[src/rtl/registrador_pkg.sv]
// Shared operation encoding for the universal register, its next-state logic and benches.
package registrador_pkg;

   typedef enum logic [2:0] {
      HOLD = 3'b000,
      LOAD = 3'b001,
      SHL  = 3'b010,
      SHR  = 3'b011,
      ROL  = 3'b100,
      ROR  = 3'b101,
      INC  = 3'b110,
      DEC  = 3'b111
   } modo_t;

endpackage

[src/rtl/registrador_next.sv]
// Combinational next-state function of the universal register: computes q/carry for one mode.
module registrador_next
   import registrador_pkg::*;
#(
   parameter int unsigned WIDTH    = 4,
   parameter bit          SATURATE = 1'b0
) (
   input  logic [WIDTH-1:0] q,
   input  logic             carry,
   input  modo_t            mode,
   input  logic [WIDTH-1:0] d,
   input  logic             sin_l,
   input  logic             sin_r,
   output logic [WIDTH-1:0] q_next,
   output logic             carry_next
);

   localparam logic [WIDTH:0] ONE = {{WIDTH{1'b0}}, 1'b1};

   // Bit WIDTH of the extended sum is the carry; of the extended difference, the borrow.
   logic [WIDTH:0] sum;
   logic [WIDTH:0] diff;

   assign sum  = {1'b0, q} + ONE;
   assign diff = {1'b0, q} - ONE;

   always_comb begin
      q_next     = q;
      carry_next = carry;
      // Unknown or unlisted encodings fall through to the hold defaults.
      case (mode)
         LOAD: begin
            q_next     = d;
            carry_next = 1'b0;
         end
         SHL: begin
            q_next     = {q[WIDTH-2:0], sin_r};
            carry_next = q[WIDTH-1];
         end
         SHR: begin
            q_next     = {sin_l, q[WIDTH-1:1]};
            carry_next = q[0];
         end
         ROL: begin
            q_next     = {q[WIDTH-2:0], q[WIDTH-1]};
            carry_next = q[WIDTH-1];
         end
         ROR: begin
            q_next     = {q[0], q[WIDTH-1:1]};
            carry_next = q[0];
         end
         INC: begin
            carry_next = sum[WIDTH];
            if (!(SATURATE && sum[WIDTH])) q_next = sum[WIDTH-1:0];
         end
         DEC: begin
            carry_next = diff[WIDTH];
            if (!(SATURATE && diff[WIDTH])) q_next = diff[WIDTH-1:0];
         end
         default: ;
      endcase
   end

endmodule

[src/rtl/registrador_universal.sv]
// WIDTH-bit universal register: load, shift, rotate, inc/dec with carry/zero flags.
module registrador_universal
   import registrador_pkg::*;
#(
   parameter int unsigned      WIDTH     = 4,
   parameter logic [WIDTH-1:0] RESET_VAL = '0,
   parameter bit               SATURATE  = 1'b0
) (
   input  logic             clk,
   input  logic             rst,
   input  logic             en,
   input  logic [2:0]       mode,
   input  logic [WIDTH-1:0] d,
   input  logic             sin_l,
   input  logic             sin_r,
   output logic [WIDTH-1:0] q,
   output logic             sout_l,
   output logic             sout_r,
   output logic             carry,
   output logic             zero
);

   logic [WIDTH-1:0] q_next;
   logic             carry_next;

   registrador_next #(
      .WIDTH    (WIDTH),
      .SATURATE (SATURATE)
   ) u_next (
      .q          (q),
      .carry      (carry),
      .mode       (modo_t'(mode)),
      .d          (d),
      .sin_l      (sin_l),
      .sin_r      (sin_r),
      .q_next     (q_next),
      .carry_next (carry_next)
   );

   always_ff @(posedge clk) begin
      if (!rst) begin
         q     <= RESET_VAL;
         carry <= 1'b0;
      end else if (en) begin
         q     <= q_next;
         carry <= carry_next;
      end
   end

   assign sout_l = q[WIDTH-1];
   assign sout_r = q[0];
   assign zero   = (q == '0);

endmodule

[config.mk]
export PLATFORM = ihp-sg13g2
export DESIGN_NAME = registrador_universal
export DESIGN_NICKNAME = d
export VERILOG_FILES = /design/src/rtl/registrador_pkg.sv /design/src/rtl/registrador_next.sv /design/src/rtl/registrador_universal.sv
export SDC_FILE = /design/constraint.sdc
export NUM_CORES = 1
export LEC_CHECK = 0
export ABC_AREA = 0
export BUFFER_PORTS_ARGS = -buffer_cell sg13g2_buf_2
export CORE_AREA = 20 20 83 86
export CTS_CLUSTER_SIZE = 4
export DETAILED_ROUTE_END_ITERATION = 8
export DIE_AREA = 0 0 103 106
export PLACE_DENSITY = 0.56
export SYNTH_ARGS = -nofsm -noshare
export SYNTH_HDL_FRONTEND = slang
export SYNTH_SLANG_ARGS = --single-unit
[constraint.sdc]
create_clock -name clk -period 0.98 [get_ports clk]
set_input_delay 0.147 -clock clk [delete_from_list [all_inputs] [get_ports clk]]
set_output_delay 0.147 -clock clk [all_outputs]
set_load 0.05 [all_outputs]
## Word level (Yosys, flattened, before mapping)

Cells that the tools add are included.

| operators by class | value |
|---|---|
| add/sub/neg operators | 2 |
| mux-type cells | 2 |
| equality and inequality tests | 7 |
| reduce and logical (&&, ||, !) cells | 7 |

Operators with widths:

| operator | count |
|---|---|
| case mux 4 bit (7 select lines) | 1 |
| equality test 3 bit, second input constant | 4 |
| nonzero test 7 bit | 1 |
| equality test 3 x 2 -> 1 bit, second input constant | 2 |
| adder 4 x 1 -> 5 bit, second input constant | 1 |
| case mux 1 bit (5 select lines) | 1 |
| nonzero test 5 bit | 1 |
| subtractor 4 x 1 -> 5 bit, second input constant | 1 |
| logical NOT 4 bit | 1 |
| AND reduction 2 bit | 2 |
| OR reduction 2 bit | 2 |
| equality test 3 x 1 -> 1 bit, second input constant | 1 |

| storage, ports and cells | value |
|---|---|
| register bits | 5 |
| output and inout port bits | 8 |
| word-level logic and storage cells | 20 |
| input port bits | 12 |

## Logic depth before layout (Yosys ltp)

Gate-level depths: netlist (run 1).

| logic depth | value |
|---|---|
| word-level depth | 4 |
| mapped depth | 7 |
| depth with buffers taken out | 5 |

## Cells and area by module

Synthesis (run 1) repeated with hierarchy kept, for this count alone.

| second synthesis, totals | value |
|---|---|
| cells, all modules | 86 |
| area, all modules | 1148.3 um^2 |

By module, submodules not included:

| module | seq. area each (um^2) | cells each | times used | area each (um^2) |
|---|---|---|---|---|
| registrador_next | 0.0 | 67 | 1 | 734.6 |
| registrador_universal | 244.9 | 19 | 1 | 413.7 |

## Least setup slack after synthesis (run 1)

Ideal clock, no wire load.

| timing path | value |
|---|---|
| path kind | register -> register |
| start | reg q[2] |
| end | reg carry |
| setup time | 122 ps |
| slack | -167 ps |
| buffers on the path | 1 |
| cell stages (with the launch flop) | 7 |
| clock period less this slack | 1147 ps |
| required time | 858 ps |
| arrival | 1025 ps |
| cell sequence | dfrbpq_1 buf_8 nor3_2 and2_1 nand3_1 nand3_1 nor2b_1 |

| on the way | value |
|---|---|
| longest elaborated chain between the ends | 2 |
| elaborated cells between the ends (all ways) | 3 |
| classes of those cells | add/sub: 2; mux: 1 |

RTL lines:

| item | line | text |
|---|---|---|
| from (decl) | registrador_universal.sv:16 | `output logic [WIDTH-1:0] q,` |
| from (signal assigned) | registrador_universal.sv:45 | `q <= q_next;` |
| adder 4 x 1 -> 5 bit / subtractor 4 x 1 -> 5 bit (equally long branches) | registrador_next.sv:24, registrador_next.sv:25 |  |
| case mux 1 bit (5 select lines) * | registrador_next.sv:31 | `case (mode)` |
| to (signal assigned) | registrador_universal.sv:46 | `carry <= carry_next;` |
| to (decl) | registrador_universal.sv:19 | `output logic carry,` |

Every way passes the cells marked *; elsewhere a longest branch is shown, timed or not.
A chain may end at the register's enable or synchronous reset.

## Final worst setup path (run 1)

| timing path | value |
|---|---|
| start | reg q[1] |
| end | reg carry |

The elaborated chain is that of the path after synthesis.

==> summary.txt, run 1 <==
Setup path
  • Worst reg2reg setup slack: 0.06 ns
  • R2R Path Start: q[1]
  • Critical path peak fanout: 7
  • Max stage delay on crit path: 0.23 ns
  • CP cell instances: buf_1, nand3_1, a221oi_1, a21oi_1, nand3_1, nor2b_1
  • Worst EP required: 1.01 ns
  • Crit Path Class: register to register
  • Reg2Reg Depth: 6
  • CP arrival: 0.94 ns
  • Crit. End Element: register
  • Slowest-stage cell, CP: dfrbpq_2
  • Setup crit start kind: register
  • Worst R2R End: carry
  • Crit path top cell by count: nand3_1

Logic synthesis
  • Syn. warnings: 1
  • Netlist Area Pre-Place: 1110 um2
  • Cells after Synth: 84
  • Synth top area share: 22.1%
  • Top FF cell, synth: dfrbpq_1
  • Synth Register Bits: 5
  • Sequential element share of the synthesized area: 22.1%
  • Distinct cells, synth: 28
  • Post-Syn Area per Cell: 13.2 um2
  • Synth top area cells: dfrbpq_1 (22%), buf_8 (8.5%), o21ai_1 (8.2%), a221oi_1 (6.5%), nand3_1 (5.7%)
  • Post-synth top area cell: dfrbpq_1

Clocking
  • CTS Sinks: 5
  • Root buffer cell: buf_2
  • Clock Tree Buf Depth: 2
  • Num CTS Buffers: 3
  • H-tree depth: 1
  • Later-pin clock latency in the skew report: 0.14 ns
  • # resized after CTS: 0
  • Reg clk slew, reported paths: 0.04 ns
  • CTS tree: built

Floorplanning
  • Tap cells: 0
  • Die area: 10900 um2
  • Core ar.: 3770 um2
  • Io pins: 20
  • Height of the die: 106 um
  • Initial Utilization: 29.4%
  • Num rows: 16
  • Die W: 103 um

Routing
  • Antenna viol nets, final: 0
  • Metal4 Wirelength: 57 um
  • Iter 0 DRT Violations: 44
  • WL Metal3: 1220 um
  • Routed vias/inst: 5.67
  • DRC errors left: 0
  • Routed len/inst: 21.4 um
  • Drt total wl: 2630 um
  • Metal2 WL: 1350 um
  • TritonRoute pass-1 iters: 4
  • Total number of vias: 697

Pwr
  • Flop pwr share: 47.5%
  • Leakage: 154 nW
  • Clock power share: 17.5%
  • VDD IR max: 2.41 mV
  • Logic pwr share: 34.9%
  • Power per Cell Area: 495 nW/um2
  • P_int: 0.457 mW
  • Sw Ratio: 31.3%
  • Psw: 0.209 mW

STA
  • Rel. slew slack: 93.9%
  • Max Fclk: 1090 MHz
  • Fin. max-slew vios: 0
  • Max-fanout violation count: 0
  • Clock Skew: 0.00866 ns
  • Fin crit period: 0.916 ns
  • Unrepaired setup endpoints after global routing: true
  • Period utilisation layout: 93.5%
  • Final worst slack: 0.0635 ns
  • Number of setup violations in the final report: 0
  • Slew @ Worst Pin: 0.153 ns
  • Hold Fails Final Rpt: 0

Final layout
  • Ant. Diodes: 0
  • Share of cells above drive strength 1: 25.2%
  • Post-route cell area: 1340 um2
  • Fin nets: 136
  • Area delta synth->final: 20.9%
  • Fill cells: 273

Hold path
  • Worst Hold Path EP: q[0]
  • Min-Delay Path Depth: 3
  • Hold Path Class: input port to register
  • Hold wc startpoint: rst

Status
  • Outcome: finished clean

Global route
  • Vias in the first global route: 667
  • Total congestion overflow: 0
  • Total GRT Usage: 3.40%
  • Pin count of the biggest net entering global routing: 9
  • First-pass GRT wire length: 4200 um
  • Initial antenna violation count: 0

Run
  • Max-Cap Viols: 0

Placement
  • Placer Congestion: 0.486
  • HPWL Detailed: 2090 um
  • Post-place instance area: 1240 um2
  • Setup WS pre-CTS: 0.0598 ns
  • IO buf count: 19
## critical path: cells and delay by family (launching register included)
kind	cells	cell delay [ns]
AO/OA/AOI/OAI	2	0.22
buffers and inverters	1	0.09
AND/OR/NAND/NOR	3	0.26
flip-flops	1	0.23
## stage by stage
step           power, mW  TNS (ns)  hold WS [ns]  util, %  std cells
2_1_floorplan      0.492   -0.0175         0.234        -         88
3_3_place_gp       0.540         0         0.323     32.8        109
3_5_place_dp       0.540         0         0.322     32.8        109
4_1_cts            0.658         0         0.193     33.7        113
5_1_grt            0.702   -0.0339         0.207     35.6        123
6_report           0.665         0         0.197     35.6        123
## worst max path at each step
stage	startpoint	endpoint	slack, ns
floorplan	q[2]	carry	-0.02
global placement	mode[2]	carry	0.06
detailed placement	mode[2]	carry	0.06
CTS	q[0]	q[2]	0.04
global route	q[0]	q[2]	-0.03
finish	q[1]	carry	0.06
## layout by cell type (no fill, tap or decap), drive strengths merged
master,instances
a22oi,3
mux2,2
nand4,3
a21oi,4
nor2,6
and3,1
nand2b,4
tiehi,5
inv,9
nor3,1
a221oi,5
nand2,3
o21ai,10
dfrbpq,5
or4,1
buf,43
nor4,2
nand3,7
xnor2,2
nor2b,3
or2,1
and2,3
## cell usage after synthesis (2+ instances only)
master,number
a21oi_1,4
a221oi_1,5
a22oi_1,3
and2_1,3
buf_1,2
buf_8,4
dfrbpq_1,5
inv_1,8
mux2_1,2
nand2_1,3
nand2b_1,3
nand3_1,7
nand4_1,3
nor2_1,4
nor2_2,2
nor2b_1,3
nor4_1,2
o21ai_1,10
xnor2_1,2
## cells by family (layout without fill, tap and decap cells)
group | count (synthesis) | in the layout | share of synthesized area, %
AOI/OAI and AO/OA | 22 | 22 | 20.9
buffers and inverters | 17 | 52 | 19.9
DFF | 5 | 5 | 22.1
other | 1 | 5 | 0.654
muxes | 2 | 2 | 3.27
and+or+nand+nor | 35 | 35 | 30.6
xor gates and xnor gates | 2 | 2 | 2.61
## power by group through the flow
stage,Clock [mW],Combinational [mW],Sequential [mW]
final,0.116,0.232,0.316
after global routing,0.130,0.254,0.318
after CTS,0.120,0.220,0.318
after detailed placement,0,0.219,0.321
after global placement,0,0.219,0.321
after floorplan,0,0.155,0.336
## area by class of cell
type / instances / area, um2 / area share, %
flip-flops and latches: 5 / 250 / 18.6
inverters: 8 / 43.5 / 3.24
clock inverters: 1 / 5.44 / 0.405
repair buffers: 40 / 341 / 25.4
tie cells: 5 / 36.3 / 2.70
multi-input cells: 61 / 639 / 47.6
clock buffers: 3 / 27.2 / 2.03
## routing by layer
metal	track usage, %	part of all wire [%]	up-vias
Metal1	-	-	373
Metal3	5.46	46	16
Metal2	8.60	52	308
Metal4	0	2.2	0
Metal5	0	0	-
## timing repair
action / in CTS / in global routing
setup buffers: 0 / 10
hold buffers: 0 / 0
setup endpoints to repair: 0 / 1
## flip-flops by register name (all words and copies together), names as in the netlist
name and flops:
q 4, carry 1
No activity file was read; power rests on OpenSTA's default activity.
==> inputs of run 2 (changes only) <==
Settings changed: CELL_PAD_IN_SITES_DETAIL_PLACEMENT set to 1, CELL_PAD_IN_SITES_GLOBAL_PLACEMENT set to 2, MAX_ROUTING_LAYER set to Metal4, PLACE_DENSITY 0.56 to 0.82.
==> run 2 against run 1 <==
Count of clock-buffer cells in the layout unchanged. Utilization up 0.58 points. Worst hold slack got worse by 0.0073 ns. Power is 2.2% higher. First-iteration DRC count increased by 23%. Design area rose by 1.6%. Global-route usage rose by 2.3 points. Combinational power is 8.6% higher. Clock skew is 0.0055 ns lower. Critical endpoint is now zero. Highest routed layer unchanged.
==> summary.txt, run 2 (synthesized netlist as in run 1, its figures left out) <==
Status
  • Outcome: finished clean

Placement
  • IO buf count: 19
  • DP Cell Count: 115
  • Placer Congestion: 0.600
  • HPWL Detailed: 2340 um

Setup path
  • Worst EP required: 0.83 ns
  • Slowest-stage cell, CP: dfrbpq_2
  • Worst reg2reg setup slack: 0.06 ns
  • Critical path peak fanout: 4
  • Setup crit start kind: register
  • Crit Path Class: register to output pin
  • Crit. End Element: output pin
  • CP arrival: 0.79 ns
  • CP cell instances: buf_1, nor3_2, and2_2, buf_8
  • Reg2Reg Depth: 6
  • Max stage delay on crit path: 0.20 ns

STA
  • Unrepaired setup endpoints after global routing: true
  • Clock Skew: 0.00312 ns
  • Number of setup violations in the final report: 0
  • Fin. max-slew vios: 0
  • Fin crit period: 0.933 ns
  • Max-fanout violation count: 0
  • Rel. slew slack: 91.0%
  • Hold Fails Final Rpt: 0
  • Slew @ Worst Pin: 0.226 ns
  • Period utilisation layout: 95.2%
  • Max Fclk: 1070 MHz

Final layout
  • Most common cell after layout, fill and taps aside: buf_2
  • Fin nets: 135
  • Largest registers: q x4, carry x1
  • Final Util: 36.2%
  • Largest Register: q
  • Area taken by multi-input logic gates: 650 um2
  • Layout Cells excl Fill: 122
  • Area delta synth->final: 22.9%
  • Share of cells above drive strength 1: 27.9%
  • Most frequent cells in the layout: buf_2 (23), buf_1 (17), o21ai_1 (10)
  • Ant. Diodes: 0
  • Max reg flops: 4
  • Fill cells: 319
  • Register Area: 250 um2

Pwr
  • Leakage: 141 nW
  • Power per Cell Area: 498 nW/um2
  • VDD IR max: 1.97 mV

Floorplanning
  • Die W: 103 um
  • Num rows: 16
  • Io pins: 20
  • Height of the die: 106 um
  • Core ar.: 3770 um2
  • Initial Utilization: 29.4%
  • Tap cells: 0
  • Die area: 10900 um2

Global route
  • Vias in the first global route: 762
  • Total congestion overflow: 0
  • Pin count of the biggest net entering global routing: 9
  • Total GRT Usage: 5.71%
  • First-pass GRT wire length: 4900 um
  • Initial antenna violation count: 0

Routing
  • Iter 0 DRT Violations: 54
  • TritonRoute pass-1 iters: 4
  • Routed len/inst: 24.1 um
  • Total number of vias: 668
  • WL Metal3: 1190 um
  • Drt total wl: 2940 um
  • DRC errors left: 0
  • Metal2 WL: 1730 um
  • Metal4 Wirelength: 23 um
  • Antenna viol nets, final: 0
  • Routed vias/inst: 5.48

Clocking
  • CTS tree: built
  • CTS Sinks: 5
  • Hold bufs inserted after CTS: 0
  • Root buffer cell: buf_2
  • Clock Tree Buf Depth: 2
  • Reg clk slew, reported paths: 0.04 ns
  • Later-pin clock latency in the skew report: 0.14 ns
  • Num CTS Buffers: 3
  • H-tree depth: 1

Hold path
  • Min-Delay Path Depth: 3
  • Hold Path Class: input port to register

Run
  • Max-Cap Viols: 0
run 2: cell types whose count changed in the layout (fill, tap and decap cells not counted):
cell    before  now
buf_2       22   23
buf_1       20   17
buf_8        1    2
nor4_1       2    1
nor4_2       0    1
run 2: area by class of cell:
cell class	instances	share of cell area, %
sequential	5	18.4
clock buffer	3	1.99
tie	5	2.66
timing repair buffer	39	25.8
inverter	8	3.19
multi-input combinational	61	47.6
clock inverter	1	0.399
run 2: path summary, 6_finish.rpt:
check / start / endpoint
max reg2reg: q[0] / q[2]
min: rst / q[0]
min reg2reg: carry / carry
max: q[0] / zero
run 2: what timing repair did:
item                       CTS  global route
setup buffers                2             1
setup endpoints to repair    1             3
resized for setup            1             2
gates cloned                 0             0
pin swaps                    0             1
run 2: power breakdown:
group / switching (mW) / internal (mW)
clock: 0.0514 / 0.0630
combinational: 0.146 / 0.105
sequential: 0.0154 / 0.298
run 2: through the flow:
stage | area, um2 | TNS [ns] | hold WS (ns) | power [mW] | setup WS, ns
final | 1360 | 0 | 0.189 | 0.680 | 0.0474
after global routing | 1360 | -0.0219 | 0.197 | 0.719 | -0.0219
after CTS | 1340 | 0 | 0.186 | 0.676 | 0.0232
after detailed placement | 1280 | 0 | 0.328 | 0.552 | 0.0285
after global placement | 1280 | 0 | 0.324 | 0.548 | 0.0430
after floorplan | 1150 | -0.0175 | 0.234 | 0.492 | -0.0175
run 2: per-layer routing:
metal | track usage [%] | vias up | part of all wire, %
Metal1 | - | 368 | -
Metal2 | 11.6 | 296 | 59
Metal3 | 5.56 | 4 | 40
Metal4 | 0 | 0 | 0.78
Metal5 | - | - | 0
run 2: worst max-delay path, delay by kind of cell (launching register included):
kind	cells	cell delay (ns)
simple gates	2	0.25
flops	1	0.20
buf+inv	2	0.19
==> inputs of run 3 (changes only) <==
Settings changed: ABC_AREA 0 to 1, PLACE_DENSITY 0.82 to 0.84.
==> run 3 against run 2 <==
Sequential power is essentially flat. Routed wire length shrank 3.8%. Register-to-register slack gained 0.09 ns. Power shrank 1.9%. Fmax grew 1.4%. Die area is the same. Synthesized area shrank 2.8%. Clock power grew 5%. Worst hold slack gained 0.0082 ns. Non-clock buffer count shrank 8. Worst setup slack gained 0.013 ns. Highest routed layer unchanged.
==> summary.txt, run 3 <==
Final layout
  • Largest Register: q
  • Area delta synth->final: 26.2%
  • Most frequent cells in the layout: nand2_1 (21), buf_2 (21), nand3_1 (18)
  • Final Util: 36.1%
  • Share of cells above drive strength 1: 31.3%
  • Max reg flops: 4
  • Largest registers: q x4, carry x1
  • Ant. Diodes: 0
  • Fin nets: 147
  • Fill cells: 316

Logic synthesis
  • Post-synthesis xor/xnor area fraction: 0%
  • Distinct cells, synth: 20
  • Most instantiated library cell after synthesis: nand2_1
  • Mux cell area share after synthesis: 0%
  • Post-synthesis compound-gate area fraction: 8.57%
  • Synth Register Bits: 5
  • Sequential element share of the synthesized area: 22.7%
  • Post-synth top area cell: dfrbpq_1
  • Synth top area share: 22.7%
  • Synth top area cells: dfrbpq_1 (23%), nand3_1 (15%), nand2_1 (14%), nand2_2 (8.1%), nor2_1 (7.4%)
  • Netlist Area Pre-Place: 1080 um2
  • Synth cell count leaders: nand2_1 (21), nand3_1 (18), nor2_1 (11), nand2_2 (8), inv_1 (7)
  • Cells after Synth: 98
  • Largest family of logic cells by synthesized area: simple AND/OR/NAND/NOR gates
  • Syn. warnings: 1
  • Post-Syn Area per Cell: 11.0 um2
  • Top FF cell, synth: dfrbpq_1
  • Simple-Gate Fraction of Synth Area: 55.6%

STA
  • Slew @ Worst Pin: 0.134 ns
  • Fin. max-slew vios: 0
  • Rel. slew slack: 94.6%
  • Max Fclk: 1090 MHz
  • Clock Skew: 0.00347 ns
  • Fin crit period: 0.920 ns
  • Max-fanout violation count: 0
  • Period utilisation layout: 93.8%
  • Hold Fails Final Rpt: 0
  • Number of setup violations in the final report: 0

Routing
  • Drt total wl: 2830 um
  • Metal2 WL: 1680 um
  • Antenna viol nets, final: 0
  • WL Metal3: 1080 um
  • Iter 0 DRT Violations: 45
  • Routed vias/inst: 5.37
  • Routed len/inst: 21.1 um
  • DRC errors left: 0
  • Metal4 Wirelength: 57 um
  • TritonRoute pass-1 iters: 4
  • Total number of vias: 719

Clocking
  • Num CTS Buffers: 3
  • CTS Sinks: 5
  • Root buffer cell: buf_2
  • Clock Tree Buf Depth: 2
  • Later-pin clock latency in the skew report: 0.15 ns
  • Reg clk slew, reported paths: 0.04 ns
  • CTS tree: built
  • H-tree depth: 1

Pwr
  • Leakage: 140 nW
  • Sw Ratio: 33.1%
  • Logic pwr share: 34.8%
  • Clock power share: 18.1%
  • VDD IR max: 3.62 mV
  • P_int: 0.446 mW
  • Final Total Pwr: 0.667 mW
  • Psw: 0.220 mW
  • Flop pwr share: 47.1%
  • Power per Cell Area: 489 nW/um2

Placement
  • IO buf count: 19
  • HPWL Detailed: 2280 um
  • Placer Congestion: 0.589

Setup path
  • Reg2Reg Depth: 7
  • R2R Path Start: q[0]
  • Max stage delay on crit path: 0.22 ns
  • Critical path peak fanout: 7
  • Crit. End Element: output pin
  • Worst reg2reg setup slack: 0.15 ns
  • Setup crit start kind: register
  • Crit path top cell by count: nor2_2
  • CP arrival: 0.77 ns
  • Worst EP required: 0.83 ns
  • Worst R2R End: carry
  • Crit Path Class: register to output pin
  • CP cell instances: nor2_2, nand2_2, nor2_2, buf_8
  • Slowest-stage cell, CP: dfrbpq_2

Global route
  • Pin count of the biggest net entering global routing: 9
  • Vias in the first global route: 730
  • Total congestion overflow: 0
  • Total GRT Usage: 5.35%
  • Initial antenna violation count: 0
  • First-pass GRT wire length: 4510 um

Status
  • Outcome: finished clean

Floorplanning
  • Die area: 10900 um2
  • Tap cells: 0
  • Io pins: 20
  • Core ar.: 3770 um2
  • Die W: 103 um
  • Height of the die: 106 um
  • Initial Utilization: 28.6%
  • Num rows: 16

Hold path
  • Min-Delay Path Depth: 3
  • Hold Path Class: input port to register
  • Hold wc startpoint: rst
  • Worst Hold Path EP: q[0]

Run
  • Max-Cap Viols: 0
## run 3: per-layer routing
layer / vias to the layer above / global-route usage, % / share of wire, %
Metal4: 0 / 0 / 2.0
Metal5: - / - / 0
Metal2: 312 / 10.5 / 60
Metal3: 18 / 5.46 / 38
Metal1: 389 / - / -
## run 3: power by group through the flow
stage	Combinational, mW	Sequential [mW]	Clock, mW
after detailed placement	0.207	0.318	0
after global placement	0.206	0.318	0
after global routing	0.255	0.316	0.142
final	0.232	0.314	0.121
after floorplan	0.120	0.342	0
after CTS	0.208	0.315	0.131
## run 3: layout make-up
class,count,area [um2],share of cell area [%]
clock buffer,3,27.2,2.00
multi-input combinational,79,693,50.9
tie,5,36.3,2.66
timing repair buffer,31,274,20.1
sequential,5,250,18.4
inverter,10,76.2,5.59
clock inverter,1,5.44,0.399
## run 3: timing repair
action,4_1_cts,5_1_grt
hold buffers,0,0
setup buffers,0,9
endpoints found under the setup margin,0,1
gates resized for setup,0,3
## run 3: worst max path at each step
stage | start | end | slack [ns] | depth (start not counted)
floorplan | q[0] | carry | 0.0002 | 7
global placement | mode[2] | q[3] | 0.12 | 8
detailed placement | mode[1] | q[2] | 0.11 | 7
CTS | q[1] | zero | 0.009 | 4
global route | q[0] | zero | -0.001 | 4
finish | q[0] | zero | 0.06 | 4
## run 3: critical path, delay by kind of cell (launching register included)
family	cells	cell delay, ns
buffers and inverters	1	0.11
DFF	1	0.22
and+or+nand+nor	3	0.28
## run 3: cell families (layout without fill, tap and decap cells)
logic type / after synthesis / after routing
AND/OR/NAND/NOR: 69 / 69
buffers and inverters: 13 / 45
flip-flops: 5 / 5
AO/OA/AOI/OAI: 10 / 10
other: 1 / 5
## run 3: through the flow
stage	hold slack, ns	setup slack, ns	cells	cell area (um2)	setup TNS (ns)
finish	0.198	0.0603	134	1360	0
global route	0.194	-0.00114	134	1360	-0.00114
CTS	0.188	0.00877	125	1280	0
detailed placement	0.325	0.106	121	1250	0
global placement	0.320	0.121	121	1250	0
floorplan	0.239	0.000206	102	1110	0
